File: src/rtl/game_flow_ctrl.sv
// Brick-breaker game-flow controller: stages, lives and skill arbitration.
// Optional pause support is built in when GAME_PAUSE_EN is defined.
module game_flow_ctrl #(
    parameter int NUM_STAGES        = 3,
    parameter int LIFE_INIT         = 5,
    parameter int SKILL_MAX         = 3,
    parameter int SKILL_REGEN_TICKS = 200,
    parameter int CLEAR_TICKS       = 40,
    parameter int NUM_SKILLS        = 3
) (
    input  logic                               clk,
    input  logic                               rst,
    input  logic                               tick,
    input  logic                               start_press,
    input  logic                               pause_press,
    input  logic                               ball_lost,
    input  logic                               bricks_empty,
    input  logic [NUM_SKILLS-1:0]              skill_req,
    input  logic [NUM_SKILLS-1:0]              skill_active,
    output logic [2:0]                         state,
    output logic [2:0]                         stage_idx,
    output logic [7:0]                         life_point,
    output logic [$clog2(SKILL_MAX+1)-1:0]     skill_point,
    output logic [NUM_SKILLS-1:0]              skill_grant,
    output logic                               stage_load
);

    localparam int SPW = $clog2(SKILL_MAX + 1);
    localparam int RW  = $clog2(SKILL_REGEN_TICKS);
    localparam int CW  = (CLEAR_TICKS > 1) ? $clog2(CLEAR_TICKS) : 1;

    localparam logic [SPW-1:0] SP_MAX    = SPW'(SKILL_MAX);
    localparam logic [7:0]     LIFE_LOAD = 8'(LIFE_INIT);
    localparam logic [2:0]     LAST_STG  = 3'(NUM_STAGES - 1);
    localparam logic [RW-1:0]  REGEN_END = RW'(SKILL_REGEN_TICKS - 1);
    localparam logic [CW-1:0]  CLEAR_END = CW'(CLEAR_TICKS - 1);

    typedef enum logic [2:0] {
        S_MENU  = 3'd0,
        S_WIN   = 3'd1,
        S_LOSE  = 3'd2,
        S_PLAY  = 3'd3,
        S_LOAD  = 3'd4,
        S_CLEAR = 3'd5,
        S_PAUSE = 3'd6
    } state_t;

    state_t                state_q, state_d;
    logic [2:0]            stage_q, stage_d;
    logic [7:0]            life_q, life_d;
    logic [SPW-1:0]        sp_q, sp_d;
    logic [RW-1:0]         regen_q, regen_d;
    logic [CW-1:0]         clear_q, clear_d;
    logic [NUM_SKILLS-1:0] grant_q, grant_d;
    logic                  load_q, load_d;

    logic [NUM_SKILLS-1:0] cand;
    logic                  grant_any;
    logic                  regen_hit;

`ifndef GAME_PAUSE_EN
    logic unused_pause;
    assign unused_pause = pause_press;
`endif

    assign cand = skill_req & ~skill_active;

    always_comb begin
        state_d   = state_q;
        stage_d   = stage_q;
        life_d    = life_q;
        sp_d      = sp_q;
        regen_d   = regen_q;
        clear_d   = clear_q;
        grant_d   = '0;
        grant_any = 1'b0;
        regen_hit = 1'b0;

        unique case (state_q)
            S_MENU: begin
                if (start_press) begin
                    state_d = S_LOAD;
                    stage_d = 3'd0;
                    life_d  = LIFE_LOAD;
                    sp_d    = '0;
                    regen_d = '0;
                end
            end
            S_LOAD: state_d = S_PLAY;
            S_PLAY: begin
                // Lowest set bit of the candidate set wins
                if (cand != '0 && sp_q != '0) begin
                    grant_d   = cand & (~cand + NUM_SKILLS'(1));
                    grant_any = 1'b1;
                end
                if (tick) begin
                    if (regen_q == REGEN_END) begin
                        regen_d   = '0;
                        regen_hit = 1'b1;
                    end else begin
                        regen_d = regen_q + 1'b1;
                    end
                end
                if (grant_any && !regen_hit)
                    sp_d = sp_q - 1'b1;
                else if (!grant_any && regen_hit && sp_q != SP_MAX)
                    sp_d = sp_q + 1'b1;

                if (bricks_empty) begin
                    state_d = S_CLEAR;
                    clear_d = '0;
                end else if (ball_lost) begin
                    if (life_q > 8'd1) begin
                        life_d = life_q - 8'd1;
                    end else begin
                        life_d  = 8'd0;
                        state_d = S_LOSE;
                    end
                end
`ifdef GAME_PAUSE_EN
                else if (pause_press) begin
                    state_d = S_PAUSE;
                end
`endif
            end
            S_CLEAR: begin
                if (start_press || (tick && clear_q == CLEAR_END)) begin
                    if (stage_q == LAST_STG) begin
                        state_d = S_WIN;
                    end else begin
                        stage_d = stage_q + 3'd1;
                        state_d = S_LOAD;
                    end
                end else if (tick) begin
                    clear_d = clear_q + 1'b1;
                end
            end
            S_WIN, S_LOSE: begin
                if (start_press)
                    state_d = S_MENU;
            end
`ifdef GAME_PAUSE_EN
            S_PAUSE: begin
                if (pause_press)
                    state_d = S_PLAY;
            end
`endif
            default: state_d = S_MENU;
        endcase

        load_d = (state_d == S_LOAD);
    end

    always_ff @(posedge clk) begin
        if (!rst) begin
            state_q <= S_MENU;
            stage_q <= 3'd0;
            life_q  <= LIFE_LOAD;
            sp_q    <= '0;
            regen_q <= '0;
            clear_q <= '0;
            grant_q <= '0;
            load_q  <= 1'b0;
        end else begin
            state_q <= state_d;
            stage_q <= stage_d;
            life_q  <= life_d;
            sp_q    <= sp_d;
            regen_q <= regen_d;
            clear_q <= clear_d;
            grant_q <= grant_d;
            load_q  <= load_d;
        end
    end

    assign state       = state_q;
    assign stage_idx   = stage_q;
    assign life_point  = life_q;
    assign skill_point = sp_q;
    assign skill_grant = grant_q;
    assign stage_load  = load_q;

endmodule

File: config.mk
export PLATFORM = asap7
export DESIGN_NAME = game_flow_ctrl
export DESIGN_NICKNAME = d
export VERILOG_FILES = /design/src/rtl/game_flow_ctrl.sv
export SDC_FILE = /design/constraint.sdc
export NUM_CORES = 1
export LEC_CHECK = 0
export BUFFER_PORTS_ARGS = -buffer_cell BUFx4_ASAP7_75t_R
export CAP_MARGIN = 20
export CORE_ASPECT_RATIO = 1.4
export CORE_MARGIN = 1
export CORE_UTILIZATION = 57
export CORNER = BC
export DETAILED_ROUTE_END_ITERATION = 12
export PLACE_DENSITY = 0.81
export SLEW_MARGIN = 20
export SYNTH_ARGS = -nofsm -noshare
export SYNTH_HDL_FRONTEND = slang
export SYNTH_SLANG_ARGS = --single-unit
File: constraint.sdc
# times in ps, capacitances in fF
create_clock -name clk -period 244 [get_ports clk]
set_input_delay 36.6 -clock clk [delete_from_list [all_inputs] [get_ports clk]]
set_output_delay 36.6 -clock clk [all_outputs]
set_load 0.5 [all_outputs]
==> results.cfg, run 1 <==
[clocking]
cts_buffers = 5
clock-sinks = 34
cts-resized-gates = 0
clock_latency_ps = 37
holdBufCountCts = 0
clock_path_buffers = 2
cts_root_buf = BUFx2
cts_tree = done
cts_htree_levels = 2
cts.reportedPaths.clkPinSlew_ps = 23
cts_setup_buffers = 0

[synth]
synth.cell_area_sq_um = 27.34
synth_cells = 232
seq_area_frac_synth_pct = 36.27
synth_ff_type = DFFHQNx1
synthesis.nets = 245
synth-compound-area-share_pct = 20.21
yosysWarnings = 1
synthSimpleGateAreaFrac_pct = 32.21
syn-mean-instance-area_sq_um = 0.1178
synth_xor_area_share_pct = 3.520
synth_fa_ha_area_share_pct = 0
synth_comb_area_leader = simple AND/OR/NAND/NOR gates
post_synth_num_cell_types = 29
synthArstFlopShare_pct = 0
ys_seq_elements = 34

[place]
dp_hpwl_um = 353.3
place.port_buffers = 31
place_congestion = 0.4915

[floorplan]
dieArea_sq_um = 80.04
core_sq_um = 46.80
start_util_pct = 58.41
rows = 30
die_w_um = 7.852
die_h_um = 10.19
ios = 33

[min_path]
hp-class = in -> reg
holdCritStartpoint = skill_req[0]

[sta]
worstMarginPinSlew_ps = 52.68
drv_slew = 0
timing.fmax_mhz = 4871
rsz0062_at_grt = false
finalHoldViolCount = 0
fin_setup_tns_ps = 0
fin_crit_ps = 205.3
setup-violations-final = 0
maxSlewHeadroom_pct = 83.54
finalClockSkew_ps = 2.796
whs_ps = 13.22
post-route-period-util_pct = 84.13

[layout]
diodes = 0
layout_common_cells = INVx1 (39), DFFHQNx1 (34), BUFx4 (31)
drive_above_1_share_pct = 33.71
syn_to_final_growth_pct = 19.15
fin_nets = 280
final_common_cell = INVx1
nFillCells = 268

[detailed_routing]
wl_m2_um = 157
wl_m3_um = 239
avgViaCountPerCell = 6.122
final_antenna_net_count = 0
first_pass_iters = 2
wl_per_cell_um = 1.388
remaining_drc_errors = 0
wirelength_um = 454
via_count = 2002
dr_wl_m4_um = 33
drtIter0Drc = 78

[power]
p_sw_mw = 0.1021
power.internal_mw = 0.2799
swShare_pct = 26.72
seqPwrFrac_pct = 56.8
leakagePower_nw = 20.90
vdd_drop_max_v = 0.004738
power.density_nw_per_um2 = 11730
combPwrFrac_pct = 15.9
clkPwrFrac_pct = 27.2

[setup_path]
crit_end = skill_point[1]
ff2ff_setup_slack_ps = 39
crit_type = reg -> reg
worstRegToRegCells = 6
crit_fanout = 4
startpoint = regen_q[1]
arrival_ps = 243
r2r_start = regen_q[1]
cp.required_ps = 282
cp-start-kind = flip-flop
end_kind = flip-flop
timing.rr.end = skill_point[1]

[grt]
grt_pass1_wl_um = 762
grt_max_degree = 21
overflow = 0
grt_pass1_vias = 1906
grt.total_usage_pct = 7.465

[run_status]
outcome = finished clean

[run]
maxCapViolCount = 0
kinds of logic after synthesis:
family                 Yosys count
flip-flops                      34
AND/OR/NAND/NOR                 96
XOR/XNOR                         6
buffers and inverters           45
AO/OA/AOI/OAI                   51
flip-flops by register name, indices dropped and copies added (netlist names):
signal	count
state	3
life_point	8
skill_point	2
skill_grant	3
stage_idx	3
stage_load	1
regen_q	8
clear_q	6
metrics by stage:
stage	setup slack, ps	area, sq um	cells	util, %	power (mW)
2_1_floorplan	37.82	27.34	232	-	0.2713
3_3_place_gp	35.20	32.06	320	68.50	0.2864
3_5_place_dp	34.52	32.06	320	68.50	0.2865
4_1_cts	39.20	32.57	327	69.60	0.3846
5_1_grt	35.47	32.57	327	69.60	0.3927
6_report	38.71	32.57	327	69.60	0.3820
cells in the mapped netlist (all sizes together) (6+ instances only):
| master | instances | area [sq um] |
|---|---|---|
| INV | 40 | 1.764 |
| AOI21 | 8 | 0.9331 |
| OAI21 | 6 | 0.6998 |
| AND2 | 18 | 1.575 |
| NOR2 | 11 | 0.9623 |
| OR3 | 9 | 0.7873 |
| AO21 | 13 | 1.137 |
| AND3 | 24 | 2.114 |
| OR4 | 7 | 0.7144 |
| NAND2 | 15 | 1.312 |
| DFFHQN | 34 | 9.914 |
| OA21 | 14 | 1.429 |
worst max-delay path, stage by stage (launching register included):
cell	delay, ps
DFFHQNx1	48
OR4x1	34
OR5x1	41
AND3x2	18
OA21x2	19
OA211x2	23
AO32x1	23
layout make-up:
class / instances / area, sq um / area share, %
Clock buffer: 7 / 0.5103 / 1.567
Inverter: 40 / 1.764 / 5.416
Multi-Input combinational cell: 153 / 15.29 / 46.96
Sequential cell: 34 / 9.914 / 30.44
Tap cell: 60 / 1.750 / 5.372
Timing Repair Buffer: 33 / 3.339 / 10.25
worst min-delay path by stage:
stage | to | slack, ps | cells past startpoint
final | skill_grant[0] | 13 | 2
after global routing | skill_grant[0] | 11 | 2
after CTS | skill_grant[0] | 13 | 2
after detailed placement | regen_q[6] | 45 | 2
after global placement | regen_q[6] | 45 | 2
after floorplan | skill_grant[0] | 36 | 1
routing by layer:
metal  share of wire (%)  GRT usage, %
M2                    35         14.26
M3                    53         16.05
M4                   7.3         2.417
M5                   5.1         3.517
M6                     0             0
M7                     0             0
power by group through the flow:
| stage | logic (mW) | clock network [mW] | registers (mW) |
|---|---|---|---|
| 3_3_place_gp | 0.0606 | 0 | 0.226 |
| 5_1_grt | 0.0636 | 0.112 | 0.217 |
| 2_1_floorplan | 0.0478 | 0 | 0.223 |
| 6_report | 0.0609 | 0.104 | 0.217 |
| 4_1_cts | 0.0610 | 0.107 | 0.217 |
| 3_5_place_dp | 0.0608 | 0 | 0.226 |
(Power assumes the default switching activity.)
==> inputs of run 2 (changes only) <==
Settings changed: ABC_AREA set to 1, CORE_UTILIZATION 57 to 58, PLACE_DENSITY 0.81 to 0.82.
Clock period 244 ps to 210 ps, I/O delays scaled along.
==> run 2 against run 1 <==
Clock power increased by 120%. Design area up 16%. Clock skew grew 1.2 ps. Die area up 9.8%. Via count rose by 9.6%. Critical path type unchanged. Largest cell class unchanged.
==> results.cfg, run 2 <==
[setup_path]
cp.required_ps = 236
arrival_ps = 221
ff2ff_setup_slack_ps = 15
crit_type = reg -> reg
r2r_start = state[1]
crit_fanout = 6
cp-start-kind = flip-flop
worstRegToRegCells = 8
end_kind = flip-flop
crit_end = state[0]
startpoint = state[1]
timing.rr.end = state[0]

[place]
place.port_buffers = 31
place_congestion = 0.5058
dp.cells = 371
dp_hpwl_um = 418.8

[synth]
synth_ff_type = DFFHQNx1
synth.top_cell.area_share_pct = 31.63
syn-mean-instance-area_sq_um = 0.1148
synth.cell_area_sq_um = 31.35
synth.most_common_cell = NAND2x1
ys_seq_elements = 34
synth_top_area_cell = DFFHQNx1
seq_area_frac_synth_pct = 31.63
synthesis.nets = 286
synthArstFlopShare_pct = 0
post_synth_num_cell_types = 29
synth_common_cells = NAND2x1 (45), INVx1 (42), DFFHQNx1 (34)
synth_cells = 273
synth_area_leaders = DFFHQNx1 (32%), NAND2x1 (13%), AOI21x1 (7.4%), NOR2x1 (6.7%), INVx1 (5.9%)
yosysWarnings = 1

[sta]
finalClockSkew_ps = 3.984
finalHoldViolCount = 0
setup-violations-final = 0
post-route-period-util_pct = 92.76
worstMarginPinSlew_ps = 77.82
fin_crit_ps = 194.8
drv_slew = 0
maxSlewHeadroom_pct = 75.68
timing.fmax_mhz = 5133
fin_setup_tns_ps = 0
rsz0062_at_grt = false

[clocking]
cts_buffers = 5
cts_htree_levels = 2
holdBufCountCts = 0
clock_path_buffers = 2
cts_setup_buffers = 0
cts-resized-gates = 0
cts.reportedPaths.clkPinSlew_ps = 28
cts_root_buf = BUFx2
clock-sinks = 34
clock_latency_ps = 39
cts_tree = done

[layout]
syn_to_final_growth_pct = 20.65
final_common_cell = NAND2x1
layout_common_cells = NAND2x1 (45), INVx1 (42), DFFHQNx1 (34)
layoutNonFillerInstCount = 379
diodes = 0
nFillCells = 285
fin_nets = 329
drive_above_1_share_pct = 29.34

[detailed_routing]
wl_m2_um = 185
avgViaCountPerCell = 5.789
dr_wl_m4_um = 38
via_count = 2194
final_antenna_net_count = 0
wirelength_um = 514
wl_m3_um = 274
highest_layer = M5
drtIter0Drc = 39
wl_per_cell_um = 1.356
first_pass_iters = 2
remaining_drc_errors = 0

[power]
leakagePower_nw = 24.55
power_mw = 0.5780
power.density_nw_per_um2 = 15280
vdd_drop_max_v = 0.005981

[grt]
overflow = 0
grt_pass1_vias = 2228
grt_pass1_wl_um = 894
grt.total_usage_pct = 7.886
grt_max_degree = 12

[min_path]
holdCritStartpoint = skill_req[0]
hp-class = in -> reg

[floorplan]
die_w_um = 8.213
dieArea_sq_um = 87.86
rows = 31
die_h_um = 10.70
ios = 33
core_sq_um = 51.53
start_util_pct = 60.84

[run_status]
outcome = finished clean

[run]
maxCapViolCount = 0
run 2: cell types whose count changed after synthesis, moves of 7 or more:
cell | before | now
NAND2x1 | 15 | 45
NOR2x1 | 11 | 24
AOI21x1 | 8 | 20
OAI21x1 | 6 | 13
OR3x1 | 9 | 2
run 2: worst min path at each step:
| stage | endpoint | slack (ps) | cells past startpoint |
|---|---|---|---|
| global route | skill_grant[0] | 3 | 2 |
| global placement | regen_q[3] | 40 | 1 |
| detailed placement | regen_q[3] | 40 | 1 |
| CTS | skill_grant[0] | 5 | 2 |
| floorplan | stage_load | 32 | 1 |
| finish | skill_grant[0] | 5 | 2 |
run 2: worst max-delay path, cell delays in order (launching register included):
cell      delay (ps)
DFFHQNx1          50
INVx2             10
AND3x1            30
BUFx3             23
INVx1              9
BUFx3             18
AO21x1            17
AND3x1            14
AOI21x1            9
run 2: area by class of cell:
cell class,instances,area (sq um),share of cell area [%]
Sequential cell,34,9.914,26.21
Timing Repair Buffer,42,4.126,10.91
Tap cell,62,1.808,4.780
Clock buffer,8,1.152,3.045
Multi-Input combinational cell,183,18.44,48.77
Inverter,50,2.377,6.284
run 2: kinds of logic after synthesis:
logic type,share of synthesized area (%)
AND/OR/NAND/NOR,34.79
buffers and inverters,9.535
XOR/XNOR,3.070
AO/OA/AOI/OAI,20.98
flip-flops,31.63
run 2: per-layer routing:
metal,global-route usage [%],vias to the layer above
M6,0,0
M1,-,953
M7,0,-
M4,3.082,19
M5,2.228,0
M2,15.46,1146
M3,17.37,76
run 2: power by group:
| group | switching, mW | internal (mW) | total (mW) |
|---|---|---|---|
| registers | 0.00544 | 0.249 | 0.255 |
| logic | 0.0515 | 0.0418 | 0.0933 |
| clock network | 0.0913 | 0.139 | 0.230 |
run 2: stage by stage:
step	util (%)	setup slack (ps)	hold WS, ps	area (sq um)
after floorplan	-	15.47	31.51	31.35
after global placement	71.17	17.29	40.43	36.67
after detailed placement	71.17	16.18	40.11	36.67
after CTS	73.40	15.98	5.353	37.82
after global routing	73.40	7.960	3.325	37.82
final	73.40	15.20	5.047	37.82
==> inputs of run 3 (changes only) <==
Settings changed: CAP_MARGIN 20 to not set, CORE_UTILIZATION 58 to 60, CTS_BUF_LIST set to BUFx2_ASAP7_75t_R BUFx4_ASAP7_75t_R BUFx8_ASAP7_75t_R, PLACE_DENSITY 0.82 to 0.84.
==> run 3 against run 2 <==
Cell count decreased by 0.26%. Via count rose by 1.9%. Flip-flop and latch count unchanged. Register-to-register slack got worse by 5 ps. Wire length rose by 5.6%. Clock power decreased by 39%. First-iteration DRC count grew 2.6%. Critical path type unchanged. Highest routed layer unchanged.
==> results.cfg, run 3 (same netlist as run 2, synthesis figures left out) <==
[run_status]
outcome = finished clean

[power]
power.internal_mw = 0.3464
combPwrFrac_pct = 19.1
power_mw = 0.4884
seqPwrFrac_pct = 52.1
vdd_drop_max_v = 0.002783
leakagePower_nw = 23.98
p_sw_mw = 0.1420
power.density_nw_per_um2 = 13100
swShare_pct = 29.07
clkPwrFrac_pct = 28.7

[sta]
timing.fmax_mhz = 4994
finalClockSkew_ps = 3.726
finalHoldViolCount = 0
drv_slew = 0
maxSlewHeadroom_pct = 81.45
worstMarginPinSlew_ps = 59.36
whs_ps = 8.649
post-route-period-util_pct = 95.35
setup-violations-final = 0
rsz0062_at_grt = false
fin_crit_ps = 200.2
fin_setup_tns_ps = 0

[detailed_routing]
final_antenna_net_count = 0
first_pass_iters = 2
dr_wl_m4_um = 34
drtIter0Drc = 40
avgViaCountPerCell = 5.915
wirelength_um = 543
wl_per_cell_um = 1.437
remaining_drc_errors = 0
via_count = 2236
wl_m3_um = 297
wl_m2_um = 194

[floorplan]
rows = 31
die_h_um = 10.55
start_util_pct = 61.92
core_sq_um = 50.62
ios = 33
dieArea_sq_um = 85.55
die_w_um = 8.108

[setup_path]
cp-start-kind = flip-flop
cp.required_ps = 240
crit_chain = AND4x1 -> INVx1 -> NAND2x2 -> NAND2x1 -> NAND2x1 -> AND3x2
slowest_stage = DFFHQNx1
crit_fanout = 7
worstRegToRegCells = 6
cp_slowest_stage_delay_ps = 53
cpMostUsedCell = NAND2x1
arrival_ps = 231
end_kind = flip-flop
crit_type = reg -> reg

[layout]
final_common_cell = NAND2x1
syn_to_final_growth_pct = 18.93
diodes = 0
drive_above_1_share_pct = 29.11
layout_common_cells = NAND2x1 (45), INVx1 (42), DFFHQNx1 (34)
fin_nets = 329
nFillCells = 284

[clocking]
clock_path_buffers = 2
holdBufCountCts = 0
cts_htree_levels = 2
cts_buffers = 5
cts_tree = done
clock-sinks = 34
clock_latency_ps = 38
cts_root_buf = BUFx2
cts-resized-gates = 0
cts_setup_buffers = 0
cts.reportedPaths.clkPinSlew_ps = 23

[min_path]
hold_depth = 2
hp-class = in -> reg

[place]
place_congestion = 0.5333
place.port_buffers = 31
dp_hpwl_um = 447.9

[grt]
grt_pass1_vias = 2219
grt_pass1_wl_um = 939
overflow = 0
grt_max_degree = 13
grt.total_usage_pct = 8.529

[run]
maxCapViolCount = 0
run 3: cell types whose count changed in the layout (fill, tap and decap cells not counted), sizes merged:
| cell | change |
|---|---|
| BUF | -2 |
| INV | +1 |
run 3: area by class of cell:
| cell class | count | area [sq um] | share of cell area, % |
|---|---|---|---|
| Multi-Input combinational cell | 183 | 18.44 | 49.47 |
| Sequential cell | 34 | 9.914 | 26.59 |
| Timing Repair Buffer | 42 | 4.126 | 11.07 |
| Inverter | 50 | 2.377 | 6.375 |
| Tap cell | 62 | 1.808 | 4.849 |
| Clock buffer | 6 | 0.5395 | 1.447 |
| Clock inverter | 1 | 0.07290 | 0.1955 |
run 3: power by group through the flow:
stage	sequential [mW]	clock, mW	combinational [mW]
final	0.255	0.140	0.0935
after global routing	0.255	0.150	0.0975
after CTS	0.255	0.142	0.0936
after detailed placement	0.265	0	0.0931
after global placement	0.265	0	0.0927
after floorplan	0.265	0	0.0656
run 3: worst paths after layout:
check | start | end | slack (ps)
worst min register to register | regen_q[3] | regen_q[3] | 42
worst min-delay path | skill_req[1] | skill_grant[1] | 9
worst max register to register | state[0] | regen_q[2] | 10
worst max-delay path | state[0] | regen_q[2] | 10
run 3: critical path, delay by kind of cell (launching register included):
kind | cells | cell delay (ps)
buf+inv | 1 | 25
flops | 1 | 53
simple gates | 5 | 112
run 3: per-layer routing:
metal	vias up	share of wire (%)	track usage (%)
M2	1190	36	15.78
M3	76	55	19.59
M4	18	6.3	2.880
M6	0	0	0
M1	952	-	-
M7	-	0	0
M5	0	3.1	2.870
run 3: through the flow:
stage                     instance area, sq um  cells  worst slack, ps  util (%)
after CTS                                37.28    378            11.56     73.65
after floorplan                          31.35    273            15.47         -
after global placement                   36.67    371            11.10     72.44
after global routing                     37.28    378            4.116     73.65
after detailed placement                 36.67    371            10.50     72.44
final                                    37.28    378            9.757     73.65
